--- src/rtl/pwm_pkg.sv ---
// Shared constants and types for the PWM source and its slow square-wave divider.
`timescale 1ns/1ps
package pwm_pkg;

  localparam int PW_WIDTH_DEF = 4;
  localparam int DIV_HALF_DEF = 1000;

  typedef logic [PW_WIDTH_DEF-1:0] pw_t;

endpackage

--- src/rtl/clk_divider.sv ---
// Free-running divider: toggles clk_out every DIV_HALF cycles of clk_1MHz.
// clk_out is a registered data signal, never a clock for anything inside this block.
`timescale 1ns/1ps
module clk_divider
  import pwm_pkg::*;
#(
  parameter int DIV_HALF = DIV_HALF_DEF
) (
  input  logic clk_1MHz,
  input  logic rst,
  output logic clk_out
);

  localparam int            CW   = (DIV_HALF > 1) ? $clog2(DIV_HALF) : 1;
  localparam logic [CW-1:0] LAST = CW'(DIV_HALF - 1);

  logic [CW-1:0] div_cnt_q, div_cnt_d;
  logic          tog_q, tog_d;

  // Count 0..DIV_HALF-1; on the last count wrap to 0 and flip the output.
  always_comb begin
    div_cnt_d = div_cnt_q + CW'(1);
    tog_d     = tog_q;
    if (div_cnt_q == LAST) begin
      div_cnt_d = '0;
      tog_d     = ~tog_q;
    end
  end

  // Divider state register with synchronous reset.
  always_ff @(posedge clk_1MHz) begin
    if (rst) begin
      div_cnt_q <= '0;
      tog_q     <= 1'b0;
    end else begin
      div_cnt_q <= div_cnt_d;
      tog_q     <= tog_d;
    end
  end

  assign clk_out = tog_q;

endmodule

--- src/rtl/pwm_generator.sv ---
// Fixed-period PWM source (period 2^PW_WIDTH cycles) plus a 500 Hz square wave.
// Optional feature macro: PWM_SYNC_UPDATE_EN -- when defined, the duty word is
// latched into a shadow register at the last cycle of each period so changes
// only take effect on a period boundary.
// There is no handshake: pulse_width is sampled every cycle and is expected to
// be stable or synchronous to clk_1MHz.
`timescale 1ns/1ps
module pwm_generator
  import pwm_pkg::*;
#(
  parameter int PW_WIDTH = PW_WIDTH_DEF,
  parameter int DIV_HALF = DIV_HALF_DEF
) (
  input  logic                clk_1MHz,
  input  logic                rst,
  input  logic [PW_WIDTH-1:0] pulse_width,
  output logic                clk_500Hz,
  output logic                pwm_signal
);

  logic [PW_WIDTH-1:0] pwm_cnt_q, pwm_cnt_d;
  logic [PW_WIDTH-1:0] duty;
  logic                pwm_q, pwm_d;

  clk_divider #(
    .DIV_HALF (DIV_HALF)
  ) u_clk_divider (
    .clk_1MHz (clk_1MHz),
    .rst      (rst),
    .clk_out  (clk_500Hz)
  );

`ifdef PWM_SYNC_UPDATE_EN
  localparam logic [PW_WIDTH-1:0] PW_LAST = '1;

  logic [PW_WIDTH-1:0] pw_active_q, pw_active_d;

  // Shadow the duty word only on the final cycle of a period.
  always_comb begin
    pw_active_d = pw_active_q;
    if (pwm_cnt_q == PW_LAST) begin
      pw_active_d = pulse_width;
    end
  end

  // Shadow duty register with synchronous reset.
  always_ff @(posedge clk_1MHz) begin
    if (rst) begin
      pw_active_q <= '0;
    end else begin
      pw_active_q <= pw_active_d;
    end
  end

  assign duty = pw_active_q;
`else
  assign duty = pulse_width;
`endif

  // Period counter wraps naturally; output is the registered unsigned compare.
  always_comb begin
    pwm_cnt_d = pwm_cnt_q + PW_WIDTH'(1);
    pwm_d     = (pwm_cnt_q < duty);
  end

  // PWM counter and output register with synchronous reset.
  always_ff @(posedge clk_1MHz) begin
    if (rst) begin
      pwm_cnt_q <= '0;
      pwm_q     <= 1'b0;
    end else begin
      pwm_cnt_q <= pwm_cnt_d;
      pwm_q     <= pwm_d;
    end
  end

  assign pwm_signal = pwm_q;

endmodule

--- config.mk ---
export PLATFORM = ihp-sg13g2
export DESIGN_NAME = pwm_generator
export DESIGN_NICKNAME = d
export VERILOG_FILES = /design/src/rtl/pwm_pkg.sv /design/src/rtl/clk_divider.sv /design/src/rtl/pwm_generator.sv
export SDC_FILE = /design/constraint.sdc
export NUM_CORES = 1
export LEC_CHECK = 0
export BUFFER_PORTS_ARGS = -buffer_cell sg13g2_buf_2
export CAP_MARGIN = 20
export CORE_AREA = 22 22 85 88
export CTS_CLUSTER_DIAMETER = 150
export DETAILED_ROUTE_END_ITERATION = 16
export DIE_AREA = 0 0 107 110
export PLACE_DENSITY_LB_ADDON = 0.12
export SYNTH_ARGS = -nofsm -noshare
export SYNTH_HDL_FRONTEND = slang
export SYNTH_SLANG_ARGS = --single-unit
export TNS_END_PERCENT = 50
--- constraint.sdc ---
create_clock -name clk_1MHz -period 1.53 [get_ports clk_1MHz]
set_clock_uncertainty 0.1 [all_clocks]
set_input_delay 0.3825 -clock clk_1MHz [delete_from_list [all_inputs] [get_ports clk_1MHz]]
set_output_delay 0.3825 -clock clk_1MHz [all_outputs]
set_load 0.01 [all_outputs]
==> flow_summary.toml, run 1 <==
[clock_network]
cts_tree = "done"
cts_hold_buf = 0
htree_levels = 2
postCtsSetupRepairBufs = 0
clock_path_buffers = 2
cts_sinks = 16
cts_inserted_buffers = 5
insertion_delay_ns = 0.18
path_clk_slew_ns = 0.05
cts-root-buf = "buf_2"
post_cts_resized = 0

[synth]
netlist_top_cells_area = "dfrbpq_1 (55%), nor2_1 (6.6%), xor2_1 (6.1%), xnor2_1 (4.1%), nand4_1 (3.8%)"
synth_largest_area_cell = "dfrbpq_1"
ys_seq_elements = 16
synth_flop_cell = "dfrbpq_1"
syn_area_um2 = 1428
synth_warnings = 1
synthCells = 83
synth_top_area_share = 0.5489
synth_cell_types = 19
synth.yosys.seq_area_share = 0.5489
synth.avg_cell_area_um2 = 17.20

[cells_and_area]
synthToLayoutAreaGrowth_pct = 15.76
final_cell_mix = "dfrbpq_1 (16), tiehi (16), nor2_1 (13), buf_2 (12)"
layout.nets = 119
drive_above_1_share = 0.1261
n_antenna_cell = 0

[power]
p_clk_frac = 0.195
powerDensity_nw_per_um2 = 483.8
switching_share = 0.1585
p_switching_w = 0.0001267
p_leak_nw = 152.9
seqPwrFrac = 0.753
pwr-share-comb = 0.053
ir_drop_mv = 1.554
power.internal_w = 0.0006728

[timing]
min_period_ns = 1.022
hold_ws_ns = 0.2248
hold_violations = 0
rsz0062_at_grt = "no"
drv_fanout = 0
setup_viol = 0
min_period_over_period = 0.6682
slew_viol_final = 0
fmaxAchievable_mhz = 978.2
fin_tns_setup_ns = 0
relSlewSlack = 0.9336
worst_slew_pin_slew_ns = 0.1664

[routing]
dr_wl_metal3_um = 989
drc = 0
ant_nets = 0
wl_per_cell_um = 18.71
vias = 605
first_iter_violations = 31
routed_wl_mm = 2.077
drt-pass1-iter-count = 4
top_layer_used = "Metal4"
wl_metal4_um = 36
drt-metal2-wl_mm = 1.051
viasPerCell = 5.450

[critical_path]
cp_top_family = "simple AND/OR/NAND/NOR gates"
path_cells = "and3_2 -> nand4_1 -> xor2_1 -> nor2_1"
worstPathMaxFanout = 6
worst-setup-path-type = "reg2reg"
cp.arrival_ns = 0.99
worst-path-buf-inv = 0
crit_required_ns = 1.49
endpoint_kind = "flip-flop"
cp_slowest_cell = "dfrbpq_1"
cpPeakStageDelay_ns = 0.24
cp-start-kind = "flip-flop"

[floorplan]
nWellTaps = 0
die_w_um = 107
die-area_um2 = 11770
rows = 17
start_util = 0.3534
core_um2 = 4041
ios = 8
dieHeight_um = 110

[hold_path]
hp-class = "reg2reg"

[grt]
grt_pass1_vias = 656
grt.overflow.total = 0
grt_max_degree = 8
antenna_found_initial = 0
grt_pass1_wl_mm = 3.556
grt_util_all_layers = 0.02983

[place]
dp_hpwl_mm = 1.592
io_buffers = 7
gp_congestion = 0.4531

[run]
drv_cap = 0

[run_status]
status = "finished, final reports clean"
[per-stage QoR]
| step | power [W] | std cells | cell area (um^2) | util | setup slack (ns) |
|---|---|---|---|---|---|
| 2_1_floorplan | 0.0006357 | 98 | 1537 | - | 0.6076 |
| 3_3_place_gp | 0.0006521 | 106 | 1608 | 0.3978 | 0.4795 |
| 3_5_place_dp | 0.0006518 | 106 | 1608 | 0.3978 | 0.4500 |
| 4_1_cts | 0.0008088 | 111 | 1653 | 0.4091 | 0.4900 |
| 5_1_grt | 0.0008370 | 111 | 1653 | 0.4091 | 0.4021 |
| 6_report | 0.0007997 | 111 | 1653 | 0.4091 | 0.5077 |
[registers in the layout, indices dropped and copies added, names as in the netlist]
register and cells:
u_clk_divider.div_cnt_q 10, pwm_signal 1, u_clk_divider.clk_out 1, pwm_cnt_q 4
[power groups by stage]
stage | logic (W) | clock network [W] | registers [W]
after detailed placement | 0.0000419 | 0 | 0.000610
after CTS | 0.0000421 | 0.000165 | 0.000602
after global routing | 0.0000486 | 0.000185 | 0.000603
final | 0.0000421 | 0.000156 | 0.000602
after global placement | 0.0000424 | 0 | 0.000610
after floorplan | 0.0000288 | 0 | 0.000607
[layer usage]
| metal | track usage | vias up |
|---|---|---|
| Metal1 | - | 337 |
| Metal2 | 0.06863 | 262 |
| Metal3 | 0.05223 | 6 |
| Metal4 | 0 | 0 |
| Metal5 | 0 | - |
[worst register-to-register path, stage delays in order, from the launching register on]
cell and delay (ns):
dfrbpq_1 0.24, and3_2 0.19, nand4_1 0.16, xor2_1 0.13
nor2_1 0.07
[cells by family (layout without fill, tap and decap cells)]
group	count (synthesis)	count (layout)	share of synthesized area
buffers and inverters	4	17	0.01652
AND/OR/NAND/NOR	44	44	0.2770
AO/OA/AOI/OAI	8	8	0.05083
other	1	16	0.005083
XOR/XNOR	10	10	0.1017
flip-flops	16	16	0.5489
[path summary, 6_finish.rpt]
kind,from,to,slack [ns],cells past startpoint
max,u_clk_divider.div_cnt_q[0]$_SDFF_PP0_,u_clk_divider.clk_out$_SDFFE_PP0P_,0.51,4
min,pwm_cnt_q[0]$_SDFF_PP0_,pwm_cnt_q[0]$_SDFF_PP0_,0.22,1
max reg2reg,u_clk_divider.div_cnt_q[0]$_SDFF_PP0_,u_clk_divider.clk_out$_SDFFE_PP0P_,0.51,4
min reg2reg,pwm_cnt_q[0]$_SDFF_PP0_,pwm_cnt_q[0]$_SDFF_PP0_,0.22,1
[synthesized netlist by cell type, drive strengths merged, types with 3 or more instances]
library cell	instances
xnor2	4
nor2	13
dfrbpq	16
nand4	5
nand2	5
nand3	6
inv	3
nor3	4
xor2	6
o21ai	3
a21oi	5
nor2b	4
[layout make-up]
class / instances / area (um^2)
clock buffers: 5 / 45.36
fillers: 259 / 2388
inverters: 3 / 16.33
multi-input cells: 62 / 613.3
flip-flops and latches: 16 / 783.8
tie cells: 16 / 116.1
repair buffers: 9 / 78.02
(Power assumes the default switching activity.)
==> run 2, diff against run 1 <==
==> constraint.sdc (replaced) <==
create_clock -name clk_1MHz -period 0.9 [get_ports clk_1MHz]
set_clock_uncertainty 0.1 [all_clocks]
set_input_delay 0.225 -clock clk_1MHz [delete_from_list [all_inputs] [get_ports clk_1MHz]]
set_output_delay 0.225 -clock clk_1MHz [all_outputs]
set_load 0.01 [all_outputs]
==> run 2 against run 1 <==
The run now ends with negative setup slack unresolved. Clock power increased by 94%. Routed wire length increased by 4.8%. First-iteration DRC count decreased by 45%. Non-clock buffer count rose by 17. Largest power group unchanged.
==> flow_summary.toml, run 2 (synthesized netlist as in run 1, its figures left out) <==
[run_status]
status = "complete, but fails checks"
violations = "negative setup slack"

[power]
ir_drop_mv = 4.240
p_leak_nw = 141.2
powerDensity_nw_per_um2 = 754.7
finalPower_w = 0.001409

[timing]
slew_viol_final = 0
min_period_over_period = 1.029
fin_tns_setup_ns = -0.03017
min_period_ns = 0.9265
worst_slew_pin_slew_ns = 0.1415
fmaxAchievable_mhz = 1079
drv_fanout = 0
setup_viol = 2
worst_slack_ns = -0.02654
hold_violations = 0
relSlewSlack = 0.9436
rsz0062_at_grt = "yes"

[place]
gp_congestion = 0.4531
io_buffers = 7
dp_hpwl_mm = 1.622
dpl_cell_area_um2 = 1711

[grt]
grt_max_degree = 8
grt_util_all_layers = 0.02911
grt.overflow.total = 0
grt_pass1_vias = 688
grt_pass1_wl_mm = 3.600
antenna_found_initial = 0

[floorplan]
dieHeight_um = 110
start_util = 0.3534
core_um2 = 4041
nWellTaps = 0
rows = 17
ios = 8
die_w_um = 107
die-area_um2 = 11770

[critical_path]
r2r_start = "u_clk_divider.div_cnt_q[5]$_SDFF_PP0_"
r2r-end = "u_clk_divider.clk_out$_SDFFE_PP0P_"
worstPathMaxFanout = 3
cp-start-kind = "flip-flop"
r2r_cells = 4
rrSetupSlack_ns = -0.03
worst-setup-path-type = "reg2reg"
cp.arrival_ns = 0.89
endpoint_kind = "flip-flop"
crit_required_ns = 0.87

[hold_path]
hold_depth = 2
hold_start = "rst"
holdPathEnd = "u_clk_divider.div_cnt_q[7]$_SDFF_PP0_"
hp-class = "in2reg"

[cells_and_area]
final_cell_mix = "buf_1 (18), tiehi (16), buf_2 (14), nor2_1 (12)"
layout_commonest_cell = "buf_1"
largest_register_ffs = 10
multi_input_area_um2 = 631.4
synthToLayoutAreaGrowth_pct = 30.75
regMostFlops = "u_clk_divider.div_cnt_q"
regArea_um2 = 798.3
n_antenna_cell = 0
drive_above_1_share = 0.2214
fillers = 258
fin_area_um2 = 1867
layout.nets = 136
reg_top3 = "u_clk_divider.div_cnt_q: 10 flops, pwm_cnt_q: 4 flops"

[clock_network]
cts_inserted_buffers = 5
cts_hold_buf = 0
insertion_delay_ns = 0.18
htree_levels = 2
cts_tree = "done"
cts-root-buf = "buf_2"
cts_sinks = 16
clock_path_buffers = 2
path_clk_slew_ns = 0.05

[run]
drv_cap = 0

[routing]
drc = 0
first_iter_violations = 17
routed_wl_mm = 2.177
wl_metal4_um = 48
vias = 648
drt-pass1-iter-count = 4
drt-metal2-wl_mm = 1.276
ant_nets = 0
viasPerCell = 4.947
wl_per_cell_um = 16.62
top_layer_used = "Metal4"
dr_wl_metal3_um = 852
run 2: changes by cell type in the layout (fill, tap and decap cells not counted), sizes merged:
cell and change:
buf +20
run 2: layer usage:
layer | global-route usage | vias up
Metal5 | 0 | -
Metal4 | 0 | 0
Metal3 | 0.04618 | 6
Metal2 | 0.07312 | 266
Metal1 | - | 376
run 2: final cells by class:
class	instances	area share
Clock buffer	8	0.03596
Inverter	3	0.008746
Multi-Input combinational cell	62	0.3382
Sequential cell	16	0.4276
Tie cell	16	0.06220
Timing Repair Buffer	26	0.1273
run 2: metrics by stage:
stage               hold WS (ns)  setup WS [ns]  cells    util
floorplan                 0.1649       0.004266     98       -
global placement          0.2078       -0.01760    120  0.4234
detailed placement        0.2096       -0.03322    120  0.4234
CTS                       0.1028       -0.02237    128  0.4459
global route              0.1104       -0.07087    131  0.4621
finish                    0.1199       -0.02654    131  0.4621
run 2: how the worst max path moves through the flow:
| stage | from | end | slack [ns] | cells past startpoint |
|---|---|---|---|---|
| 2_1_floorplan | u_clk_divider.div_cnt_q[3]$_SDFF_PP0_ | u_clk_divider.div_cnt_q[5]$_SDFF_PP0_ | 0.004 | 4 |
| 3_3_place_gp | u_clk_divider.div_cnt_q[2]$_SDFF_PP0_ | u_clk_divider.clk_out$_SDFFE_PP0P_ | -0.02 | 4 |
| 3_5_place_dp | u_clk_divider.div_cnt_q[3]$_SDFF_PP0_ | u_clk_divider.div_cnt_q[5]$_SDFF_PP0_ | -0.03 | 4 |
| 4_1_cts | u_clk_divider.div_cnt_q[8]$_SDFF_PP0_ | u_clk_divider.clk_out$_SDFFE_PP0P_ | -0.02 | 4 |
| 5_1_grt | u_clk_divider.div_cnt_q[8]$_SDFF_PP0_ | u_clk_divider.clk_out$_SDFFE_PP0P_ | -0.07 | 4 |
| 6_report | u_clk_divider.div_cnt_q[5]$_SDFF_PP0_ | u_clk_divider.clk_out$_SDFFE_PP0P_ | -0.03 | 4 |
run 2: repair_timing:
action                     CTS  global route
gates resized for setup      7             8
setup buffers                0             3
pin swaps                    5             5
setup endpoints to repair    6             7
run 2: worst max-delay path: stages, from the launching register on:
cell and delay, ns:
dfrbpq_2 0.21, and4_1 0.17, nand4_1 0.14, xor2_1 0.13, nor2_1 0.06
run 2: report_power, final:
part,internal (W),switching (W),total [W]
logic,0.0000400,0.0000430,0.0000830
clock network,0.000147,0.000156,0.000303
registers,0.00100,0.0000193,0.00102
total,0.00119,0.000219,0.00141
==> run 3, diff against run 2 <==
--- a/config.mk
+++ b/config.mk
@@ -7,6 +7,8 @@
 export LEC_CHECK = 0
 export BUFFER_PORTS_ARGS = -buffer_cell sg13g2_buf_2
 export CAP_MARGIN = 20
+export CELL_PAD_IN_SITES_DETAIL_PLACEMENT = 1
+export CELL_PAD_IN_SITES_GLOBAL_PLACEMENT = 2
 export CORE_AREA = 22 22 85 88
 export CTS_CLUSTER_DIAMETER = 150
 export DETAILED_ROUTE_END_ITERATION = 16
==> constraint.sdc (replaced) <==
create_clock -name clk_1MHz -period 1.01 [get_ports clk_1MHz]
set_clock_uncertainty 0.1 [all_clocks]
set_input_delay 0.2525 -clock clk_1MHz [delete_from_list [all_inputs] [get_ports clk_1MHz]]
set_output_delay 0.2525 -clock clk_1MHz [all_outputs]
set_load 0.01 [all_outputs]
==> run 3 against run 2 <==
The flow now finishes without violations. Die area did not move. Clock-buffer cell count fell by 3. Clock power down 22%. Final cell count fell by 9.2%. Critical path type unchanged.
==> flow_summary.toml, run 3 (synthesized netlist as in run 1, its figures left out) <==
[grt]
grt_pass1_wl_mm = 3.988
grt_pass1_vias = 701
grt.overflow.total = 0
grt_max_degree = 8
antenna_found_initial = 0
grt_util_all_layers = 0.03217

[critical_path]
endpoint_kind = "flip-flop"
crit_required_ns = 0.98
r2r_cells = 5
rrSetupSlack_ns = 0.04
r2r_start = "u_clk_divider.div_cnt_q[1]$_SDFF_PP0_"
worst-setup-path-type = "reg2reg"
cp.arrival_ns = 0.93
cp-start-kind = "flip-flop"
r2r-end = "u_clk_divider.clk_out$_SDFFE_PP0P_"
worstPathMaxFanout = 4

[timing]
hold_violations = 0
setup_viol = 0
min_period_over_period = 0.9566
hold_ws_ns = 0.2082
slew_viol_final = 0
drv_fanout = 0
worst_slew_pin_slew_ns = 0.1806
fmaxAchievable_mhz = 1035
rsz0062_at_grt = "yes"
relSlewSlack = 0.9280
worst_slack_ns = 0.04384
min_period_ns = 0.9662

[power]
finalPower_w = 0.001221
p_leak_nw = 139.9
ir_drop_mv = 5.461
powerDensity_nw_per_um2 = 701.6

[routing]
ant_nets = 0
wl_per_cell_um = 19.87
drc = 0
viasPerCell = 5.185
first_iter_violations = 21
wl_metal4_um = 19
routed_wl_mm = 2.364
drt-pass1-iter-count = 4
drt-metal2-wl_mm = 1.437
vias = 617
dr_wl_metal3_um = 906

[cells_and_area]
drive_above_1_share = 0.1933
synthToLayoutAreaGrowth_pct = 21.86
n_antenna_cell = 0
fillers = 282
regArea_um2 = 791.1
largest_register_ffs = 10
fin_area_um2 = 1740
reg_top3 = "u_clk_divider.div_cnt_q: 10 flops, pwm_cnt_q: 4 flops"
final_cell_mix = "tiehi (16), buf_2 (14), nor2_1 (13), dfrbpq_1 (12), buf_1 (8)"
layout_commonest_cell = "tiehi"
multi_input_area_um2 = 631.4
layout.nets = 127
regMostFlops = "u_clk_divider.div_cnt_q"

[place]
io_buffers = 7
dpl_cell_area_um2 = 1658
gp_congestion = 0.4531
dp_slack_ns = 0.03817
dp_hpwl_mm = 1.868

[clock_network]
htree_levels = 2
insertion_delay_ns = 0.18
cts_tree = "done"
cts_inserted_buffers = 5
path_clk_slew_ns = 0.05
clock_path_buffers = 2
cts-root-buf = "buf_2"
cts_sinks = 16
cts_hold_buf = 0

[floorplan]
rows = 17
dieHeight_um = 110
ios = 8
core_um2 = 4041
nWellTaps = 0
die-area_um2 = 11770
start_util = 0.3534
die_w_um = 107

[hold_path]
hp-class = "in2reg"
hold_depth = 4
hold_start = "rst"
holdPathEnd = "u_clk_divider.div_cnt_q[5]$_SDFF_PP0_"

[run]
drv_cap = 0

[run_status]
status = "finished, final reports clean"
[run 3: cell types whose count changed in the layout (fill, tap and decap cells not counted), sizes merged]
cell  before  now
buf       34   22
[run 3: worst max-delay path, cell delays in order, from the launching register on]
cell and delay [ns]:
dfrbpq_1 0.21, and3_2 0.18, nand4_1 0.12, buf_2 0.11, xor2_1 0.09, nor2_1 0.05
[run 3: through the flow]
stage / util / TNS (ns) / instances
after floorplan: - / 0 / 98
after global placement: 0.4104 / 0 / 113
after detailed placement: 0.4104 / 0 / 113
after CTS: 0.4216 / 0 / 118
after global routing: 0.4306 / -0.02306 / 119
final: 0.4306 / 0 / 119
[run 3: report_power, final]
| part | switching, W | internal [W] |
|---|---|---|
| clock | 0.000138 | 0.0000979 |
| combinational | 0.0000405 | 0.0000346 |
| sequential | 0.0000179 | 0.000892 |
| total | 0.000196 | 0.00102 |
[run 3: final cells by class]
type / count / share of cell area
Clock buffer: 5 / 0.02607
Inverter: 3 / 0.009385
Multi-Input combinational cell: 62 / 0.3629
Sequential cell: 16 / 0.4546
Tie cell: 16 / 0.06674
Timing Repair Buffer: 17 / 0.08029
[run 3: timing repair]
| item | in CTS | in global routing |
|---|---|---|
| setup buffers | 0 | 1 |
| resized for setup | 0 | 8 |
| endpoints found under the setup margin | 0 | 7 |
[run 3: layer usage]
layer,vias to the layer above,track usage,share of wire
Metal1,355,-,-
Metal2,252,0.08211,0.61
Metal3,10,0.05000,0.38
Metal4,0,0,0.0080
Metal5,-,0,0
[run 3: worst max path at each step]
stage / slack (ns) / cells past startpoint / end / from
floorplan: 0.09 / 4 / u_clk_divider.clk_out$_SDFFE_PP0P_ / u_clk_divider.div_cnt_q[5]$_SDFF_PP0_
global placement: 0.05 / 4 / u_clk_divider.clk_out$_SDFFE_PP0P_ / u_clk_divider.div_cnt_q[2]$_SDFF_PP0_
detailed placement: 0.04 / 4 / u_clk_divider.clk_out$_SDFFE_PP0P_ / u_clk_divider.div_cnt_q[2]$_SDFF_PP0_
CTS: 0.03 / 4 / u_clk_divider.clk_out$_SDFFE_PP0P_ / u_clk_divider.div_cnt_q[7]$_SDFF_PP0_
global route: -0.02 / 5 / u_clk_divider.clk_out$_SDFFE_PP0P_ / u_clk_divider.div_cnt_q[1]$_SDFF_PP0_
finish: 0.04 / 5 / u_clk_divider.clk_out$_SDFFE_PP0P_ / u_clk_divider.div_cnt_q[1]$_SDFF_PP0_
